File: src/rtl/l2_dr_arb.sv
// Arbiter for the shared L2-to-directory link: merges L2 and L2TLB requests through a
// 2-entry output FIFO, routes directory snacks back by nodeid parity, and caps L2TLB credits.
module l2_dr_arb #(
  parameter int NID_W   = 5,
  parameter int L2ID_W  = 6,
  parameter int CMD_W   = 3,
  parameter int PADDR_W = 50,
  parameter int SNP_W   = 530,
  parameter int TLB_MAX = 4
) (
  input  logic                                   clk,
  input  logic                                   reset,
  input  logic                                   l2_req_valid,
  output logic                                   l2_req_retry,
  input  logic [NID_W+L2ID_W+CMD_W+PADDR_W-1:0]  l2_req,
  input  logic                                   tlb_req_valid,
  output logic                                   tlb_req_retry,
  input  logic [NID_W+L2ID_W+CMD_W+PADDR_W-1:0]  tlb_req,
  output logic                                   l2todr_req_valid,
  input  logic                                   l2todr_req_retry,
  output logic [NID_W+L2ID_W+CMD_W+PADDR_W-1:0]  l2todr_req,
  input  logic                                   drtol2_snack_valid,
  output logic                                   drtol2_snack_retry,
  input  logic [NID_W-1:0]                       drtol2_snack_nid,
  input  logic [L2ID_W-1:0]                      drtol2_snack_l2id,
  input  logic [SNP_W-1:0]                       drtol2_snack_data,
  output logic                                   l2_snack_valid,
  input  logic                                   l2_snack_retry,
  output logic                                   tlb_snack_valid,
  input  logic                                   tlb_snack_retry,
  output logic [NID_W-1:0]                       snack_nid,
  output logic [L2ID_W-1:0]                      snack_l2id,
  output logic [SNP_W-1:0]                       snack_data
);

  localparam int REQ_W   = NID_W + L2ID_W + CMD_W + PADDR_W;
  localparam int NID_LSB = REQ_W - NID_W;
  localparam int CRD_W   = $clog2(TLB_MAX + 1);
  localparam logic [CRD_W-1:0] CRD_MAX = CRD_W'(TLB_MAX);

  typedef enum logic {SRC_L2 = 1'b0, SRC_TLB = 1'b1} src_e;

  // Credit update saturates at zero so a spurious ack cannot wrap the counter.
  function automatic logic [CRD_W-1:0] credit_next(input logic [CRD_W-1:0] cur,
                                                    input logic inc, input logic dec);
    logic [CRD_W-1:0] r;
    r = cur;
    if (inc && !dec)                     r = cur + CRD_W'(1);
    else if (dec && !inc && cur != '0)   r = cur - CRD_W'(1);
    return r;
  endfunction

  logic [REQ_W-1:0] mem_q [2];
  logic             wr_ptr_q, wr_ptr_d;
  logic             rd_ptr_q, rd_ptr_d;
  logic [1:0]       count_q, count_d;
  src_e             last_q, last_d;
  logic [CRD_W-1:0] tlb_out_q, tlb_out_d;

  logic             space, tlb_ok, grant_l2, grant_tlb, push, pop;
  logic             sel_tlb, tlb_ack;
  logic [REQ_W-1:0] push_data;

  always_comb begin
    space     = (count_q < 2'd2);
    tlb_ok    = tlb_req_valid && (tlb_out_q < CRD_MAX);
    grant_l2  = 1'b0;
    grant_tlb = 1'b0;
    if (space) begin
      if (l2_req_valid && tlb_ok) begin
        if (last_q == SRC_L2) grant_tlb = 1'b1;
        else                  grant_l2  = 1'b1;
      end else if (l2_req_valid) begin
        grant_l2 = 1'b1;
      end else if (tlb_ok) begin
        grant_tlb = 1'b1;
      end
    end
    push = grant_l2 || grant_tlb;
    pop  = (count_q != 2'd0) && !l2todr_req_retry;

    // nid[0] tags the source so the snack demux can return the response.
    push_data          = grant_tlb ? tlb_req : l2_req;
    push_data[NID_LSB] = grant_tlb;
  end

  assign l2_req_retry     = l2_req_valid && !grant_l2;
  assign tlb_req_retry    = tlb_req_valid && !grant_tlb;
  assign l2todr_req_valid = (count_q != 2'd0);
  assign l2todr_req       = mem_q[rd_ptr_q];

  assign sel_tlb            = drtol2_snack_nid[0];
  assign l2_snack_valid     = drtol2_snack_valid && !sel_tlb;
  assign tlb_snack_valid    = drtol2_snack_valid && sel_tlb;
  assign drtol2_snack_retry = sel_tlb ? tlb_snack_retry : l2_snack_retry;
  assign snack_nid          = drtol2_snack_nid;
  assign snack_l2id         = drtol2_snack_l2id;
  assign snack_data         = drtol2_snack_data;

  // Snoops carry l2id==0 and do not retire an outstanding TLB request.
  assign tlb_ack = tlb_snack_valid && !tlb_snack_retry && (drtol2_snack_l2id != '0);

  always_comb begin
    wr_ptr_d  = wr_ptr_q ^ push;
    rd_ptr_d  = rd_ptr_q ^ pop;
    count_d   = count_q;
    case ({push, pop})
      2'b10:   count_d = count_q + 2'd1;
      2'b01:   count_d = count_q - 2'd1;
      default: count_d = count_q;
    endcase
    last_d    = push ? (grant_tlb ? SRC_TLB : SRC_L2) : last_q;
    tlb_out_d = credit_next(tlb_out_q, push && grant_tlb, tlb_ack);
  end

  always_ff @(posedge clk or negedge reset) begin
    if (!reset) begin
      wr_ptr_q  <= 1'b0;
      rd_ptr_q  <= 1'b0;
      count_q   <= 2'd0;
      last_q    <= SRC_TLB;
      tlb_out_q <= '0;
    end else begin
      wr_ptr_q  <= wr_ptr_d;
      rd_ptr_q  <= rd_ptr_d;
      count_q   <= count_d;
      last_q    <= last_d;
      tlb_out_q <= tlb_out_d;
    end
  end

  always_ff @(posedge clk) begin
    if (push) mem_q[wr_ptr_q] <= push_data;
  end

endmodule

File: config.mk
export PLATFORM = asap7
export DESIGN_NAME = l2_dr_arb
export DESIGN_NICKNAME = d
export VERILOG_FILES = /design/src/rtl/l2_dr_arb.sv
export SDC_FILE = /design/constraint.sdc
export NUM_CORES = 1
export LEC_CHECK = 0
export ABC_CLOCK_PERIOD_IN_PS = 225
export BUFFER_PORTS_ARGS = -buffer_cell BUFx2_ASAP7_75t_R
export CORE_AREA = 1 1 42.4 42.6
export CORNER = BC
export CTS_CLUSTER_SIZE = 20
export DETAILED_ROUTE_END_ITERATION = 8
export DIE_AREA = 0 0 43.4 43.6
export GPL_ROUTABILITY_DRIVEN = 0
export MAX_ROUTING_LAYER = M5
export PLACE_DENSITY = 0.38
export SYNTH_ARGS = -nofsm -noshare
export SYNTH_HDL_FRONTEND = slang
export SYNTH_SLANG_ARGS = --single-unit
File: constraint.sdc
# times in ps, capacitances in fF
create_clock -name clk -period 225 [get_ports clk]
set_input_delay 22.5 -clock clk [delete_from_list [all_inputs] [get_ports clk]]
set_output_delay 22.5 -clock clk [all_outputs]
set_load 5 [all_outputs]
File: asap7_excerpts/config.mk
# From asap7/config.mk (excerpt)
# A value set with ?= is a default, which the design's own settings replace.
export DONT_USE_CELLS          = *x1p*_ASAP7* *xp*_ASAP7*
export DONT_USE_CELLS          += SDF* ICG*
export PLACE_DENSITY ?= 0.60
export MIN_ROUTING_LAYER       ?= M2
export MIN_CLK_ROUTING_LAYER   ?= M4
export MAX_ROUTING_LAYER       ?= M7
File: asap7_excerpts/tech.lef
# From asap7/lef/asap7_tech_1x_201209.lef (excerpt)
LAYER M2
  TYPE ROUTING ;
  DIRECTION HORIZONTAL ;
  WIDTH 0.018 ;
  PITCH 0.045 0.036 ;
END M2
LAYER M3
  TYPE ROUTING ;
  DIRECTION VERTICAL ;
  PITCH 0.036 ;
  WIDTH 0.018 ;
END M3
LAYER M4
  TYPE ROUTING ;
  DIRECTION HORIZONTAL ;
  PITCH 0.048 ;
  WIDTH 0.024 ;
END M4
LAYER M5
  TYPE ROUTING ;
  DIRECTION VERTICAL ;
  PITCH 0.048 ;
  WIDTH 0.024 ;
END M5
LAYER M6
  TYPE ROUTING ;
  DIRECTION HORIZONTAL ;
  PITCH 0.064 ;
  WIDTH 0.032 ;
END M6
LAYER M7
  TYPE ROUTING ;
  DIRECTION VERTICAL ;
  PITCH 0.064 ;
  WIDTH 0.032 ;
  TYPE ROUTING ;
  DIRECTION VERTICAL ;
END M7
# From asap7/lef/asap7sc7p5t_28_R_1x_220121a.lef (excerpt)
SITE asap7sc7p5t
  CLASS CORE ;
  SIZE 0.054 BY 0.270 ;
END asap7sc7p5t
File: asap7_excerpts/setRC.tcl
# From asap7/setRC.tcl (excerpt)
# kohm/um and fF/um, for estimates until the routed wires are extracted.
set_layer_rc -layer M2 -resistance 4.62311E-02 -capacitance 1.84542E-01
set_layer_rc -layer M3 -resistance 3.63251E-02 -capacitance 1.53955E-01
set_layer_rc -layer M4 -resistance 2.03083E-02 -capacitance 1.89434E-01
set_layer_rc -layer M5 -resistance 1.93005E-02 -capacitance 1.71593E-01
set_layer_rc -layer M6 -resistance 1.18619E-02 -capacitance 1.76146E-01
set_layer_rc -layer M7 -resistance 1.25311E-02 -capacitance 1.47030E-01
set_wire_rc -signal -resistance 3.23151E-02 -capacitance 1.73323E-01
set_wire_rc -clock -resistance 5.13971E-02 -capacitance 1.44549E-01
File: asap7_excerpts/cells.lib
/* Excerpt of the cell library that the flow read, with its values unchanged. It holds, for a
   selection of cell families, the type with the most instances after synthesis of run 1. It also
   covers part of the worst setup path after layout of run 1. Delay tables are given for some arcs
   of that path, cut to the rows and columns near its slews and loads. All files have the units and
   conditions of the first. Everything else is left out. */
/* asap7/lib/NLDM/asap7sc7p5t_INVBUF_RVT_FF_nldm_220122.lib.gz */
library (asap7sc7p5t_INVBUF_RVT_FF_nldm_211120) {
  delay_model : table_lookup;
  capacitive_load_unit (1,ff);
  leakage_power_unit : "1pW";
  time_unit : "1ps";
  voltage_unit : "1V";
  nom_temperature : 0;
  nom_voltage : 0.77;
  operating_conditions (PVT_0P77V_0C) {
    process : 1;
    temperature : 0;
    voltage : 0.77;
  }
  lu_table_template (delay_template_7x7_x1) {
    variable_1 : input_net_transition;
    variable_2 : total_output_net_capacitance;
  }
  cell (BUFx10_ASAP7_75t_R) {
    area : 0.20412;
    pin (Y) {
      direction : output;
      function : "A";
      max_capacitance : 368.64;
      timing () {
        related_pin : "A";
        timing_sense : positive_unate;
        timing_type : combinational;
        cell_fall (delay_template_7x7_x1) {
          index_1 ("20, 40");
          index_2 ("5.76, 11.52, 23.04");
          values ( \
            "20.8897, 23.0289, 26.5795", \
            "26.5554, 28.781, 32.426" \
          );
        }
      }
    }
    pin (A) {
      direction : input;
      capacitance : 1.3354;
      rise_capacitance : 1.33381;
      fall_capacitance : 1.3354;
    }
  }
  cell (BUFx2_ASAP7_75t_R) {
    area : 0.0729;
    leakage_power () {
      value : 86.9786;
    }
    pin (Y) {
      direction : output;
      function : "A";
      max_capacitance : 92.16;
    }
    pin (A) {
      direction : input;
      capacitance : 0.577042;
      rise_capacitance : 0.577042;
      fall_capacitance : 0.576706;
    }
  }
  cell (BUFx3_ASAP7_75t_R) {
    area : 0.08748;
    pin (Y) {
      direction : output;
      function : "A";
      max_capacitance : 92.16;
      timing () {
        related_pin : "A";
        timing_sense : positive_unate;
        timing_type : combinational;
        cell_fall (delay_template_7x7_x1) {
          index_1 ("5, 10");
          index_2 ("2.88, 5.76");
          values ( \
            "13.7857, 16.5021", \
            "15.4008, 18.1104" \
          );
        }
      }
    }
    pin (A) {
      direction : input;
      capacitance : 0.693513;
      rise_capacitance : 0.693366;
      fall_capacitance : 0.693513;
    }
  }
  cell (BUFx4_ASAP7_75t_R) {
    area : 0.10206;
    pin (Y) {
      direction : output;
      function : "A";
      max_capacitance : 184.32;
      timing () {
        related_pin : "A";
        timing_sense : positive_unate;
        timing_type : combinational;
        cell_fall (delay_template_7x7_x1) {
          index_1 ("20, 40");
          index_2 ("2.88, 5.76, 11.52");
          values ( \
            "23.9217, 26.5185, 30.7907", \
            "30.1347, 32.7855, 37.0947" \
          );
        }
      }
    }
    pin (A) {
      direction : input;
      capacitance : 0.581966;
      rise_capacitance : 0.581966;
      fall_capacitance : 0.581489;
    }
  }
  cell (BUFx6f_ASAP7_75t_R) {
    area : 0.1458;
    pin (Y) {
      direction : output;
      function : "A";
      max_capacitance : 184.32;
      timing () {
        related_pin : "A";
        timing_sense : positive_unate;
        timing_type : combinational;
        cell_fall (delay_template_7x7_x1) {
          index_1 ("10, 20");
          index_2 ("11.52, 23.04");
          values ( \
            "17.745, 22.5971", \
            "20.795, 25.6444" \
          );
        }
      }
    }
    pin (A) {
      direction : input;
      capacitance : 1.33316;
      rise_capacitance : 1.33316;
      fall_capacitance : 1.32962;
    }
  }
  cell (INVx1_ASAP7_75t_R) {
    area : 0.04374;
    leakage_power () {
      value : 32.6162;
    }
    pin (Y) {
      direction : output;
      function : "!A";
      max_capacitance : 46.08;
    }
    pin (A) {
      direction : input;
      capacitance : 0.683716;
      rise_capacitance : 0.683678;
      fall_capacitance : 0.683716;
    }
  }
}
/* asap7/lib/NLDM/asap7sc7p5t_OA_RVT_FF_nldm_211120.lib.gz */
library (asap7sc7p5t_OA_RVT_FF_nldm_211120) {
  lu_table_template (delay_template_7x7_x1) {
    variable_1 : input_net_transition;
    variable_2 : total_output_net_capacitance;
  }
  cell (OA21x2_ASAP7_75t_R) {
    area : 0.10206;
    leakage_power () {
      value : 118.393;
    }
    pin (Y) {
      direction : output;
      function : "(A1 * B) + (A2 * B)";
      max_capacitance : 92.16;
      timing () {
        related_pin : "A2";
        timing_sense : positive_unate;
        timing_type : combinational;
        cell_fall (delay_template_7x7_x1) {
          index_1 ("10, 20, 40");
          index_2 ("1.44, 2.88");
          values ( \
            "18.2879, 20.7219", \
            "21.2878, 23.7336", \
            "25.9783, 28.526" \
          );
        }
      }
    }
    pin (A1) {
      direction : input;
      capacitance : 0.618357;
      rise_capacitance : 0.61012;
      fall_capacitance : 0.618357;
    }
    pin (A2) {
      direction : input;
      capacitance : 0.64849;
      rise_capacitance : 0.64849;
      fall_capacitance : 0.648421;
    }
    pin (B) {
      direction : input;
      capacitance : 0.636321;
      rise_capacitance : 0.636321;
      fall_capacitance : 0.629252;
    }
  }
}
/* asap7/lib/NLDM/asap7sc7p5t_SIMPLE_RVT_FF_nldm_211120.lib.gz */
library (asap7sc7p5t_SIMPLE_RVT_FF_nldm_250407) {
  cell (NAND2x1_ASAP7_75t_R) {
    area : 0.08748;
    cell_leakage_power : 73.0228;
    leakage_power () {
      value : 73.0228;
    }
    pin (Y) {
      direction : output;
      function : "(!A) + (!B)";
      max_capacitance : 46.08;
    }
    pin (A) {
      direction : input;
      capacitance : 1.07898;
      rise_capacitance : 1.07898;
      fall_capacitance : 1.04531;
    }
    pin (B) {
      direction : input;
      capacitance : 1.08055;
      rise_capacitance : 1.07894;
      fall_capacitance : 1.08055;
    }
  }
}
/* asap7/lib/NLDM/asap7sc7p5t_SEQ_RVT_FF_nldm_220123.lib */
library (asap7sc7p5t_SEQ_RVT_FF_nldm_220123) {
  lu_table_template (delay_template_7x7) {
    variable_1 : input_net_transition;
    variable_2 : total_output_net_capacitance;
  }
  cell (DFFASRHQNx1_ASAP7_75t_R) {
    area : 0.37908;
    pin (QN) {
      direction : output;
      function : "IQN";
      max_capacitance : 46.08;
      timing () {
        related_pin : "CLK";
        timing_sense : non_unate;
        timing_type : rising_edge;
        cell_fall (delay_template_7x7) {
          index_1 ("5, 10, 20");
          index_2 ("1.44, 2.88");
          values ( \
            "40.4407, 46.7566", \
            "41.9779, 48.2945", \
            "44.7739, 51.0991" \
          );
        }
      }
    }
    pin (CLK) {
      direction : input;
      capacitance : 0.503152;
      rise_capacitance : 0.503152;
      fall_capacitance : 0.502958;
    }
    pin (D) {
      direction : input;
      capacitance : 0.623429;
      rise_capacitance : 0.623429;
      fall_capacitance : 0.620511;
    }
    pin (RESETN) {
      direction : input;
      capacitance : 0.802909;
      rise_capacitance : 0.802909;
      fall_capacitance : 0.800303;
    }
    pin (SETN) {
      direction : input;
      capacitance : 1.16446;
      rise_capacitance : 1.16211;
      fall_capacitance : 1.16446;
    }
    ff (IQN,IQNN) {
      clear : "!SETN";
      clocked_on : "CLK";
      next_state : "!D";
      preset : "!RESETN";
    }
  }
  cell (DFFHQNx1_ASAP7_75t_R) {
    area : 0.2916;
    leakage_power () {
      value : 150.698;
    }
    pin (QN) {
      direction : output;
      function : "IQN";
      max_capacitance : 46.08;
    }
    pin (CLK) {
      direction : input;
      capacitance : 0.52201;
      rise_capacitance : 0.517449;
      fall_capacitance : 0.52201;
    }
    pin (D) {
      direction : input;
      capacitance : 0.62135;
      rise_capacitance : 0.62135;
      fall_capacitance : 0.619256;
    }
    ff (IQN,IQNN) {
      clocked_on : "CLK";
      next_state : "!D";
    }
  }
}
# == Yosys cells after proc, flatten, opt, wreduce, memory -nomap -nowiden ==
# Memory sizes are Yosys's and may differ from the RTL's.
# Index checks and enable logic that the tools add are counted.
# totals
register_bits,8
ramBits,128
inputBits,677
output_inout_bits,611
elab_cells,59
mem_count,1
# op_classes
n_addsub,4
n_lt_le_gt_ge,2
eq_ne,2
n_mux,17
bitwise_logic,2
reduce_logical,26
# mem_list
name,words,width,read_ports,rd_ports_with_merged_regs,write_ports,line_no,rtl
mem_q,2,64,1,0,1,53,logic [REQ_W-1:0] mem_q [2];
# ops
op,n
64-bit 2-to-1 mux,1
1-bit logical AND,13
1-bit 2-to-1 mux,13
1-bit logical NOT,7
3-bit 2-to-1 mux,2
2-bit nonzero test,3
6-bit nonzero test,1
2-bit one-hot mux with 2 select lines,1
3-bit by 1-bit adder with 3-bit output (second input constant),1
3-bit < comparator (second input constant),1
3-bit nonzero test,1
3-bit by 1-bit subtractor with 3-bit output (second input constant),1
2-bit by 1-bit adder with 2-bit output (second input constant),1
2-bit by 1-bit == test with 1-bit output (second input constant),1
2-bit == test (second input constant),1
2-bit < comparator (second input constant),1
2-bit by 1-bit subtractor with 2-bit output (second input constant),1
1-bit XOR,2
1-bit logical OR,1

# == Logic depth before layout (Yosys ltp) ==
# Gate-level depths: netlist of run 1.
# depth
depth_word,13
mapped_depth,8
depth_no_buf,7

# == Least setup slack after synthesis of run 1 ==
# No wires, ideal clock.
# synth_path
path_type,reg-to-reg
start,register tlb_out_q[2]
end,register tlb_out_q[1]
setup_ps,14.6
arrival_time_ps,182.8
t_required_ps,210.4
slack_ps,27.5
stages_incl_launch_ff,8
path_buffers,0
period_less_slack_ps,197.5
path_cell_list,DFFASRHQNx1 AND3x1 OAI21x1 NOR2x1 INVx1 FAx1 INVx1 AO21x2
# synth_between
elab_chain_cells,12
elab_cells_between_ends,18
cone_classes,1 x order compare; 7 x mux; 10 x reduce/logical
# synth_lines
element,line_no,rtl
from (decl),58,"logic [CRD_W-1:0] tlb_out_q, tlb_out_d;"
from (signal assigned),128,tlb_out_q <= tlb_out_d;
3-bit < comparator,66,tlb_ok = tlb_req_valid && (tlb_out_q < CRD_MAX);
1-bit logical AND,66,
1-bit 2-to-1 mux,75,end else if (tlb_ok) begin
1-bit 2-to-1 mux,73,end else if (l2_req_valid) begin
1-bit 2-to-1 mux,70,if (l2_req_valid && tlb_ok) begin
1-bit 2-to-1 mux,69,if (space) begin
1-bit logical OR,79,push = grant_l2 || grant_tlb;
1-bit logical AND,113,"tlb_out_d = credit_next(tlb_out_q, push && grant_tlb, tlb_ack);"
1-bit logical NOT,49,else if (dec && !inc && cur != '0) r = cur - CRD_W'(1);
1-bit logical AND (2 in a row),49,
2-bit nonzero test (no source line),n/a,
# Several ways; a longest one is shown, not always the timed one.
# A chain may end at the register's enable or synchronous reset.

# == Worst setup path after layout of run 1 ==
# layout_path
start,register rd_ptr_q
end,output l2todr_req[44]
# layout_between
elab_chain_cells,1
# layout_lines
element,line_no,rtl
from (decl),55,"logic rd_ptr_q, rd_ptr_d;"
from (signal assigned),125,rd_ptr_q <= rd_ptr_d;
memory read 2 x 64 bit,n/a,
to (decl),21,"output logic [NID_W+L2ID_W+CMD_W+PADDR_W-1:0] l2todr_req,"
# No other way between the ends.

# == The excerpt's cells in the synthesized netlist of run 1 ==
# synth_cell_usage
cell,n,area_um2
BUFx2,581,42.355
NAND2x1,195,17.059
OA21x2,193,19.698
DFFHQNx1,128,37.325
INVx1,76,3.324
BUFx6f,9,1.312
DFFASRHQNx1,8,3.033
BUFx3,8,0.700
types not in the excerpt (21),163,15.149
total,1361,139.953

# == Worst setup path after layout of run 1, arc by arc ==
# With extracted wires. A load is pins plus wire; the timer also models wire resistance, so a delay can differ from the table's value at that load.
# layout_path_start
path_type,reg-to-output
launch_clk_at_ps,68.9
# layout_path_arcs
cell,pins,edges,input_wire_delay_ps,in_slew_ps,fanout,output_load_fF,arc_delay_ps
DFFASRHQNx1,CLK -> QN,rise -> fall,0.0,11.9,2,2.76,48.3
BUFx10,A -> Y,fall -> fall,0.1,26.5,3,9.02,22.3
BUFx6f,A -> Y,fall -> fall,3.4,15.8,6,15.22,17.9
BUFx4,A -> Y,fall -> fall,8.0,30.5,7,6.95,30.4
OA21x2,A2 -> Y,fall -> fall,0.5,15.5,1,1.40,19.8
BUFx3,A -> Y,fall -> fall,0.2,8.1,1,5.45,16.9
# layout_path_end
arrival_time_ps,237.3
t_required_ps,202.5
slack_ps,-34.8

==> impl_metrics.py, run 1 <==
metrics = {
    "run_status": {
        "status": "finished, violations left",
        "violations": "negative setup slack",
    },
    "clock_network": {
        "clk_pin_slew_ps": 12,
        "clock_sinks": 136,
        "cts_tree": "built",
        "cts_max_level": 4,
        "ctsLongestPathBuffers": 2,
        "root_buffer": "BUFx8",
        "cts_buffers": 17,
        "clk_latency_ps": 70,
    },
    "sta": {
        "final_max_slew_viol_count": 0,
        "final-setup-viol-count": 64,
        "slew_headroom": 0.7041,
        "holdWs_ps": 4.080,
        "rsz0062_at_grt": "true",
        "finalCritPeriodShare": 1.155,
        "tightest_slew_ps": 94.67,
        "fin_setup_tns_ps": -1697,
        "setup_ws_ps": -34.83,
        "clock_skew_ps": 10.51,
        "post-route-min-period_ps": 259.8,
        "hold_viol": 0,
        "clock.fmax_mhz": 3849,
    },
    "place": {
        "dp.final_hpwl_microns": 5870,
        "place_ws_ps": 12.77,
        "io_buffers": 217,
        "placed_area_sq_um": 127.2,
    },
    "power": {
        "pwr-share-clk": 0.172,
        "pwr-share-comb": 0.566,
        "leakage_uw": 0.1107,
        "sequentialPowerShare": 0.262,
        "switchingPower_uw": 3059,
        "p_int_uw": 5213,
        "peakVddDrop_mv": 7.913,
        "p_per_area_nw_per_um2": 49490,
        "switching_share": 0.3698,
    },
    "worst_setup_path": {
        "critPathRequiredTime_ps": 203,
        "criticalPathCategory": "reg2out",
        "cp_cell_sequence": "BUFx10 > BUFx6f > BUFx4 > OA21x2 > BUFx3",
        "crit_slowest_cell": "DFFASRHQNx1",
        "r2r_setup_slack_ps": 9,
        "r2r_end": "mem_q[1][0]",
        "end_kind": "output port",
        "cp.depth": 5,
        "critPathBufInv": 4,
        "start_kind": "flip-flop",
        "cpPeakStageDelay_ps": 48,
        "reg2reg_depth": 8,
        "reg2reg_from": "count_q[1]",
        "crit_family": "buffers and inverters",
        "crit_path_max_fanout": 7,
        "crit_arrival_ps": 237,
    },
    "routing": {
        "drt-initial-drc-count": 85,
        "drt_wl_total_microns": 7427,
        "firstDrtPassIters": 4,
        "ant_nets": 0,
        "drc_errors": 0,
        "viasPerCell": 6.071,
        "wl_per_cell_microns": 4.293,
        "via_count": 10502,
    },
    "logic_synthesis": {
        "synth_top_area_cell": "BUFx2",
        "async_flop_share": 0.05882,
        "yosys.area.top_type_share": 0.3026,
        "synthTopCellsByArea": "BUFx2, DFFHQNx1, OA21x2",
        "synthCells": 1361,
        "ys_ff_latch": 136,
        "yosysMostFrequentCell": "BUFx2",
        "syn_avg_cell_area_sq_um": 0.1028,
        "synth_cell_type_count": 29,
        "syn-cell-area_sq_um": 140.0,
        "yosysWarnings": 1,
        "synth_common_cells": "BUFx2, NAND2x1, OA21x2",
        "synth_flop_cell": "DFFHQNx1",
        "yosysSeqAreaShare": 0.2884,
    },
    "grt": {
        "grt_first_pass_wirelength_microns": 9191,
        "grt_overflow": 0,
        "grt_pass1_vias": 9790,
        "grtUsageTotal": 0.05975,
        "grt_max_degree": 31,
    },
    "layout": {
        "design_area_sq_um": 167.1,
        "fillers": 6360,
        "finalNetCount": 2012,
        "diodes": 0,
        "final_layout_size_suffix_gt1_frac": 0.6563,
        "area_growth_pct": 19.43,
    },
    "die": {
        "start_util": 0.08190,
        "die_w_microns": 43.40,
        "ios": 1288,
        "rows": 153,
        "core_sq_um": 1709,
        "die_h_microns": 43.60,
        "dieArea_sq_um": 1892,
    },
    "hold_path": {
        "hold_class": "in2reg",
        "hold_path_startpoint": "l2_req[3]",
        "holdPathEnd": "mem_q[1][3]",
        "min_path_cells": 4,
    },
    "run": {
        "maxCapViolCount": 0,
    },
}
==> power groups by stage <==
stage	Sequential (uW)	Clock (uW)	Combinational [uW]
2_1_floorplan	2140	0	3420
3_3_place_gp	2160	0	3670
3_5_place_dp	2160	0	3670
4_1_cts	2150	1480	4290
5_1_grt	2200	1510	4920
6_report	2170	1420	4680
==> through the flow <==
stage,utilization,total power (uW),std cells
floorplan,-,5563,1368
global placement,0.07444,5836,1408
detailed placement,0.07444,5829,1408
CTS,0.09344,7920,1705
global route,0.09782,8627,1730
finish,0.09782,8272,1730
==> worst register-to-register path: stages, from the launching register on <==
cell,delay (ps)
DFFASRHQNx1,43
AND3x2,24
BUFx3,14
OA21x2,26
BUFx3,24
BUFx4f,15
AND2x2,23
AO21x1,19
OA21x2,16
==> cells by family (layout without fill, tap and decap cells) <==
family,after synthesis,in the layout,share of synthesized area
simple gates,277,277,0.1747
xor+xnor,5,5,0.005834
buf+inv,674,653,0.3408
fa+ha+maj,1,1,0.001458
compound gates,267,267,0.1886
other cells,1,8,0.0003125
flops,136,136,0.2884
==> area by class of cell <==
class	count	area [sq um]	share of cell area
Tie cell	8	0.3499	0.002094
Multi-Input combinational cell	550	54.46	0.3258
Timing Repair Buffer	545	49.40	0.2955
Tap cell	383	11.17	0.06682
Clock buffer	20	6.415	0.03838
Sequential cell	136	40.36	0.2415
Clock inverter	12	1.662	0.009944
Inverter	76	3.339	0.01998
==> cell usage in the layout (no fill, tap or decap), types with 10 or more instances in the layout <==
master / n
AND2x2: 57
AND2x4: 10
AO21x1: 66
BUFx12f: 18
BUFx16f: 17
BUFx2: 407
BUFx3: 44
BUFx6f: 66
DFFHQNx1: 128
INVx1: 75
NAND2x1: 163
NAND2x2: 32
OA21x2: 193
==> timing repair <==
| action | in CTS | in global routing |
|---|---|---|
| hold buffers | 247 | 1 |
| pin swaps | 6 | 16 |
| hold endpoints to repair | 138 | 1 |
| setup buffers | 10 | 21 |
| cloned | 8 | 4 |
| endpoints found under the setup margin | 78 | 123 |
| resized for setup | 135 | 132 |
==> state kept, by name, summed over array words and instances (netlist names) <==
name and flops:
mem_q 128, tlb_out_q 3, count_q 2, last_q 1
rd_ptr_q 1, wr_ptr_q 1
==> worst max-delay path by stage <==
stage,start,to
6_report,rd_ptr_q,l2todr_req[44]
4_1_cts,rd_ptr_q,l2todr_req[18]
3_5_place_dp,tlb_out_q[2],mem_q[0][45]
3_3_place_gp,tlb_out_q[2],mem_q[0][43]
2_1_floorplan,tlb_out_q[2],tlb_out_q[1]
5_1_grt,rd_ptr_q,l2todr_req[44]
==> routing by layer <==
metal	GRT usage	up-vias	wire (microns)
M1	-	3634	-
M2	0.07159	4987	2223
M3	0.05837	687	2215
M4	0.05932	1194	1674
M5	0.04861	0	1312
M6	-	0	0
M7	-	-	0
Power figures use the tool's default switching activity.
==> inputs of run 2 (changes only) <==
- ABC_AREA: unset -> 1
- CORE_AREA: 1 1 42.4 42.6 -> 1 1 43.6 43.8
- DIE_AREA: 0 0 43.4 43.6 -> 0 0 44.6 44.8
- PLACE_DENSITY: 0.38 -> 0.37
==> run 2 against run 1 <==
- clock skew down 3.4 ps
- area after synthesis up 2.5%
- critical endpoint is now l2todr_req[27]
- combinational power up 24%
- count of clock-buffer cells in the layout up 10
- worst setup slack better by 20 ps
- cell count up 8.4%
- die area up 5.6%
- core utilization up 0.72 points
- the flow still finishes with violations (negative setup slack)
- via count up 6.5%
- largest cell class is now non-clock buffers
- routed wire length up 6.9%
==> impl_metrics.py, run 2 <==
metrics = {
    "sta": {
        "final_max_slew_viol_count": 0,
        "clock_skew_ps": 7.084,
        "finalCritPeriodShare": 1.068,
        "setup_ws_ps": -15.22,
        "clock.fmax_mhz": 4163,
        "final-setup-viol-count": 97,
        "rsz0062_at_grt": "true",
        "tightest_slew_ps": 83.78,
        "fin_setup_tns_ps": -561.5,
        "post-route-min-period_ps": 240.2,
        "hold_viol": 0,
        "slew_headroom": 0.7382,
    },
    "layout": {
        "fillers": 6926,
        "top_register": "mem_q",
        "seq_area_sq_um": 40.36,
        "largest_reg_flops": 128,
        "mostFrequentLayoutCells": "BUFx2, OAI21x1, AO21x1",
        "finalNetCount": 2145,
        "multiInputGateArea_sq_um": 60.22,
        "diodes": 0,
        "top_regs": "mem_q: 128 flops, tlb_out_q: 3 flops, count_q: 2 flops",
        "layout_commonest_cell": "BUFx2",
        "final_layout_size_suffix_gt1_frac": 0.5459,
        "area_growth_pct": 32.78,
    },
    "routing": {
        "ant_nets": 0,
        "via_count": 11184,
        "firstDrtPassIters": 4,
        "drt_wl_total_microns": 7943,
        "wl_per_cell_microns": 4.234,
        "viasPerCell": 5.962,
        "drc_errors": 0,
        "drt-initial-drc-count": 122,
    },
    "clock_network": {
        "cts_buffers": 17,
        "cts_tree": "built",
        "clk_pin_slew_ps": 10,
        "root_buffer": "BUFx16f",
        "clock_sinks": 136,
        "clk_latency_ps": 61,
        "cts_max_level": 4,
        "ctsLongestPathBuffers": 2,
    },
    "grt": {
        "grt_first_pass_wirelength_microns": 9491,
        "grt_pass1_vias": 10496,
        "grtUsageTotal": 0.05816,
        "grt_max_degree": 64,
        "grt_overflow": 0,
    },
    "logic_synthesis": {
        "yosys.area.top_type_share": 0.3063,
        "async_flop_share": 0.05882,
        "synthTopCellsByArea": "BUFx2, DFFHQNx1, OAI21x1",
        "yosysWarnings": 1,
        "syn-cell-area_sq_um": 143.5,
        "syn_avg_cell_area_sq_um": 0.1042,
        "ys_ff_latch": 136,
        "synthCells": 1377,
        "yosysSeqAreaShare": 0.2812,
        "synth_common_cells": "BUFx2, OAI21x1, AO21x1",
        "yosysMostFrequentCell": "BUFx2",
        "synth_cell_type_count": 18,
        "synth_flop_cell": "DFFHQNx1",
        "synth_top_area_cell": "BUFx2",
    },
    "die": {
        "die_w_microns": 44.60,
        "ios": 1288,
        "start_util": 0.07906,
        "die_h_microns": 44.80,
        "dieArea_sq_um": 1998,
        "rows": 158,
        "core_sq_um": 1815,
    },
    "worst_setup_path": {
        "reg2reg_from": "last_q",
        "critPathRequiredTime_ps": 203,
        "reg2reg_depth": 12,
        "r2r_end": "mem_q[0][26]",
        "end_kind": "output port",
        "criticalPathCategory": "reg2out",
        "r2r_setup_slack_ps": -4,
        "cpPeakStageDelay_ps": 54,
        "start_kind": "flip-flop",
        "crit_slowest_cell": "DFFASRHQNx1",
        "crit_arrival_ps": 218,
        "cp_cell_sequence": "BUFx6f > BUFx12f > NOR2x1 > AO21x1 > BUFx3",
        "crit_path_max_fanout": 19,
    },
    "run_status": {
        "violations": "negative setup slack",
        "status": "finished, violations left",
    },
    "hold_path": {
        "min_path_cells": 4,
        "holdPathEnd": "mem_q[1][47]",
        "hold_class": "in2reg",
        "hold_path_startpoint": "tlb_req[47]",
    },
    "power": {
        "leakage_uw": 0.1238,
        "p_per_area_nw_per_um2": 50680,
        "peakVddDrop_mv": 10.96,
        "finalPower_uw": 9657,
    },
    "place": {
        "io_buffers": 217,
        "dp.final_hpwl_microns": 6248,
    },
    "run": {
        "maxCapViolCount": 0,
    },
}
-- run 2: changes by cell type after synthesis, sizes merged, moves of 3 or more --
cell	previous run	this run
OAI21	1	197
AND3	3	0
OR3	4	0
BUF	598	609
OR2	4	0
AND2	67	8
XOR2	2	5
NAND2	195	73
AO21	68	194
OA21	193	1
AOI21	1	4
NOR2	2	69
-- run 2: layout make-up --
cell class | count | share of cell area
Sequential cell | 136 | 0.2118
Tie cell | 8 | 0.001836
Timing Repair Buffer | 673 | 0.3392
Inverter | 76 | 0.01767
Clock buffer | 30 | 0.05210
Clock inverter | 2 | 0.0007651
Multi-Input combinational cell | 555 | 0.3160
Tap cell | 396 | 0.06060
-- run 2: worst max path at each step --
| stage | start | to | depth (start not counted) |
|---|---|---|---|
| 2_1_floorplan | count_q[1] | mem_q[0][0] | 9 |
| 5_1_grt | rd_ptr_q | l2todr_req[27] | 5 |
| 4_1_cts | rd_ptr_q | l2todr_req[27] | 5 |
| 3_3_place_gp | last_q | mem_q[0][61] | 9 |
| 6_report | rd_ptr_q | l2todr_req[27] | 5 |
| 3_5_place_dp | last_q | mem_q[0][61] | 9 |
-- run 2: metal layers --
layer	wire (microns)	track usage	vias to the layer above
M1	-	-	4024
M2	2644	0.07658	5400
M3	2633	0.06189	629
M4	1465	0.04979	1131
M5	1200	0.04094	0
M6	0	-	0
M7	0	-	-
-- run 2: timing repair --
action	CTS	global route
gates resized for setup	123	229
pin swaps	6	48
setup endpoints to repair	74	181
setup buffers	15	64
endpoints found under the hold margin	139	10
hold buffers	301	12
gates cloned	2	20
-- run 2: logic make-up (layout without fill, tap and decap cells) --
family                   Yosys count  in the layout  share of synthesized area
AO/OA/AOI/OAI                    396            396                     0.2823
adder cells (fa/ha/maj)            1              1                   0.001422
flip-flops                       136            136                     0.2812
other                              1              8                  0.0003048
buffers and inverters            685            781                     0.3331
XOR/XNOR                           6              6                   0.006705
AND/OR/NAND/NOR                  152            152                    0.09489
-- run 2: per-stage QoR --
step | hold WS [ps] | cells | utilization | area, sq um | worst slack (ps)
2_1_floorplan | -3.292 | 1384 | - | 143.8 | 6.183
3_3_place_gp | 27.48 | 1447 | 0.07381 | 134.0 | 4.729
3_5_place_dp | 27.48 | 1447 | 0.07381 | 134.0 | 4.213
4_1_cts | -19.70 | 1797 | 0.09461 | 171.7 | -34.90
5_1_grt | 0.1578 | 1876 | 0.1050 | 190.6 | -34.37
6_report | 3.173 | 1876 | 0.1050 | 190.6 | -15.22
-- run 2: where the power goes --
part           internal [uW]  switching [uW]  total (uW)  leakage [uW]
clock network           1320             477        1800        0.0102
registers               1790             285        2080        0.0209
logic                   2770            3010        5780        0.0927
-- run 2: worst max-delay path, delay by kind of cell, from the launching register on --
kind                   cells  cell delay, ps
AOI/OAI and AO/OA          1              18
buffers and inverters      3              55
and+or+nand+nor            1              11
DFF                        1              54
==> inputs of run 3 (changes only) <==
- CAP_MARGIN: unset -> 10
- PLACE_DENSITY: 0.37 -> unset
==> run 3 against run 2 <==
- the run still ends with negative setup slack unresolved
- register-to-register slack improved by 5 ps
- worst setup slack improved by 3.3 ps
- global-route usage increased by 2.6 points
- worst hold slack improved by 5.5 ps
- critical path depth increased by 1
- sequential cell count unchanged
- via count increased by 5.7%
- combinational power decreased by 8.1%
- largest cell class unchanged
- core utilization decreased by 0.51 points
- power decreased by 6.3%
- largest power group unchanged
- sequential power decreased by 2%
- clock power decreased by 6%
==> impl_metrics.py, run 3 (synthesis gave the netlist of run 2 again) <==
metrics = {
    "run_status": {
        "status": "finished, violations left",
        "violations": "negative setup slack",
    },
    "sta": {
        "clock.fmax_mhz": 4221,
        "slew_headroom": 0.6628,
        "final_max_slew_viol_count": 0,
        "final-setup-viol-count": 65,
        "setup_ws_ps": -11.91,
        "finalCritPeriodShare": 1.053,
        "holdWs_ps": 8.669,
        "post-route-min-period_ps": 236.9,
        "tightest_slew_ps": 107.9,
        "rsz0062_at_grt": "true",
        "clock_skew_ps": 4.067,
        "hold_viol": 0,
    },
    "layout": {
        "layout_commonest_cell": "BUFx2",
        "multiInputGateArea_sq_um": 57.94,
        "fin_util": 0.09988,
        "mostFrequentLayoutCells": "BUFx2, OAI21x1, AO21x1",
        "finalNetCount": 2110,
        "top_regs": "mem_q: 128 flops, tlb_out_q: 3 flops, count_q: 2 flops",
        "diodes": 0,
        "final_layout_size_suffix_gt1_frac": 0.5093,
        "area_growth_pct": 26.34,
        "design_area_sq_um": 181.3,
        "top_register": "mem_q",
        "seq_area_sq_um": 40.36,
        "largest_reg_flops": 128,
        "fillers": 6719,
    },
    "power": {
        "pwr-share-comb": 0.587,
        "p_int_uw": 5413,
        "leakage_uw": 0.1116,
        "pwr-share-clk": 0.188,
        "sequentialPowerShare": 0.225,
        "p_per_area_nw_per_um2": 49900,
        "switching_share": 0.4017,
        "switchingPower_uw": 3634,
        "peakVddDrop_mv": 14.37,
    },
    "routing": {
        "drt_wl_total_microns": 11460,
        "wl_per_cell_microns": 6.224,
        "viasPerCell": 6.422,
        "via_count": 11823,
        "drt-initial-drc-count": 162,
        "ant_nets": 0,
        "firstDrtPassIters": 4,
        "drc_errors": 0,
    },
    "die": {
        "dieArea_sq_um": 1998,
        "die_h_microns": 44.80,
        "ios": 1288,
        "start_util": 0.07906,
        "rows": 158,
        "die_w_microns": 44.60,
        "core_sq_um": 1815,
    },
    "hold_path": {
        "hold_class": "in2reg",
        "hold_path_startpoint": "tlb_req[33]",
        "min_path_cells": 5,
        "holdPathEnd": "mem_q[1][33]",
    },
    "clock_network": {
        "clk_latency_ps": 57,
        "cts_max_level": 4,
        "clk_pin_slew_ps": 12,
        "ctsLongestPathBuffers": 2,
        "cts_buffers": 17,
        "root_buffer": "BUFx16f",
        "clock_sinks": 136,
        "cts_tree": "built",
    },
    "grt": {
        "grt_use_m2": 0.07498,
        "grtUsageTotal": 0.08428,
        "grt_max_degree": 64,
        "grt_overflow": 0,
        "use_m4": 0.1009,
        "grt_first_pass_wirelength_microns": 13170,
        "grt_pass1_vias": 10538,
        "grtUsagem3": 0.06927,
        "busiest_layer": "M4",
    },
    "worst_setup_path": {
        "end_kind": "output port",
        "r2r_setup_slack_ps": 0.1,
        "crit_arrival_ps": 214,
        "criticalPathCategory": "reg2out",
        "reg2reg_depth": 12,
        "reg2reg_from": "tlb_out_q[2]",
        "start_kind": "flip-flop",
        "r2r_end": "mem_q[0][17]",
        "critPathRequiredTime_ps": 203,
        "crit_path_max_fanout": 8,
    },
    "run": {
        "maxCapViolCount": 0,
    },
    "place": {
        "dp.final_hpwl_microns": 9787,
        "io_buffers": 217,
        "placed_area_sq_um": 133.0,
    },
}
==> run 3: changes by cell type in the layout (fill, tap and decap cells not counted), moves of 3 or more <==
| cell | previous run | this run |
|---|---|---|
| NAND2x2 | 49 | 41 |
| INVx5 | 0 | 3 |
| BUFx12f | 43 | 34 |
| BUFx3 | 107 | 96 |
| NOR2x1 | 34 | 64 |
| NAND2x1 | 24 | 32 |
| BUFx6f | 59 | 36 |
| NOR2x2 | 35 | 5 |
==> run 3: cell type report <==
class | count | share of cell area
timing repair buffer | 638 | 0.3197
tie | 8 | 0.001930
tap | 396 | 0.06369
sequential | 136 | 0.2226
multi-input combinational | 555 | 0.3196
inverter | 76 | 0.01866
clock inverter | 10 | 0.006353
clock buffer | 22 | 0.04752
==> run 3: per-stage QoR <==
stage	total power [uW]	worst slack [ps]	std cells	TNS, ps
after global routing	9354	-28.66	1841	-1770
after floorplan	5653	6.183	1384	0
after detailed placement	6163	3.127	1442	0
after CTS	8522	-26.90	1797	-1648
after global placement	6145	2.844	1442	0
final	9048	-11.91	1841	-422.7
==> run 3: repair_timing <==
action	4_1_cts	5_1_grt
hold buffers	300	0
cloned	7	19
setup buffers	17	27
endpoints found under the setup margin	66	192
gates resized for setup	117	126
pin swaps	24	35
hold endpoints to repair	137	0
==> run 3: critical path: stages (launching register included) <==
cell,delay [ps]
DFFASRHQNx1,42
BUFx10,20
BUFx12f,20
BUFx12f,14
NOR2x1,8
AO21x1,18
BUFx3,18
==> run 3: worst max path at each step <==
stage               startpoint        endpoint  slack [ps]  cells after the start
finish                rd_ptr_q  l2todr_req[32]         -12                      6
CTS                   rd_ptr_q  l2todr_req[32]         -27                      6
global route          rd_ptr_q  l2todr_req[34]         -29                      6
global placement        last_q    tlb_out_q[2]           3                      9
detailed placement      last_q    tlb_out_q[2]           3                      9
floorplan           count_q[1]     mem_q[0][0]           6                      9
==> run 3: power groups by stage <==
stage | Sequential [uW] | Clock (uW) | Combinational [uW]
after floorplan | 2030 | 0 | 3620
after global placement | 2050 | 0 | 4090
after detailed placement | 2060 | 0 | 4110
after CTS | 2030 | 1740 | 4750
after global routing | 2050 | 1760 | 5540
final | 2030 | 1700 | 5310
==> run 3: per-layer routing <==
layer | vias up | routed length, microns
M7 | - | 0
M6 | 0 | 0
M5 | 0 | 2877
M4 | 1203 | 3178
M3 | 929 | 2958
M2 | 5737 | 2443
M1 | 3954 | -
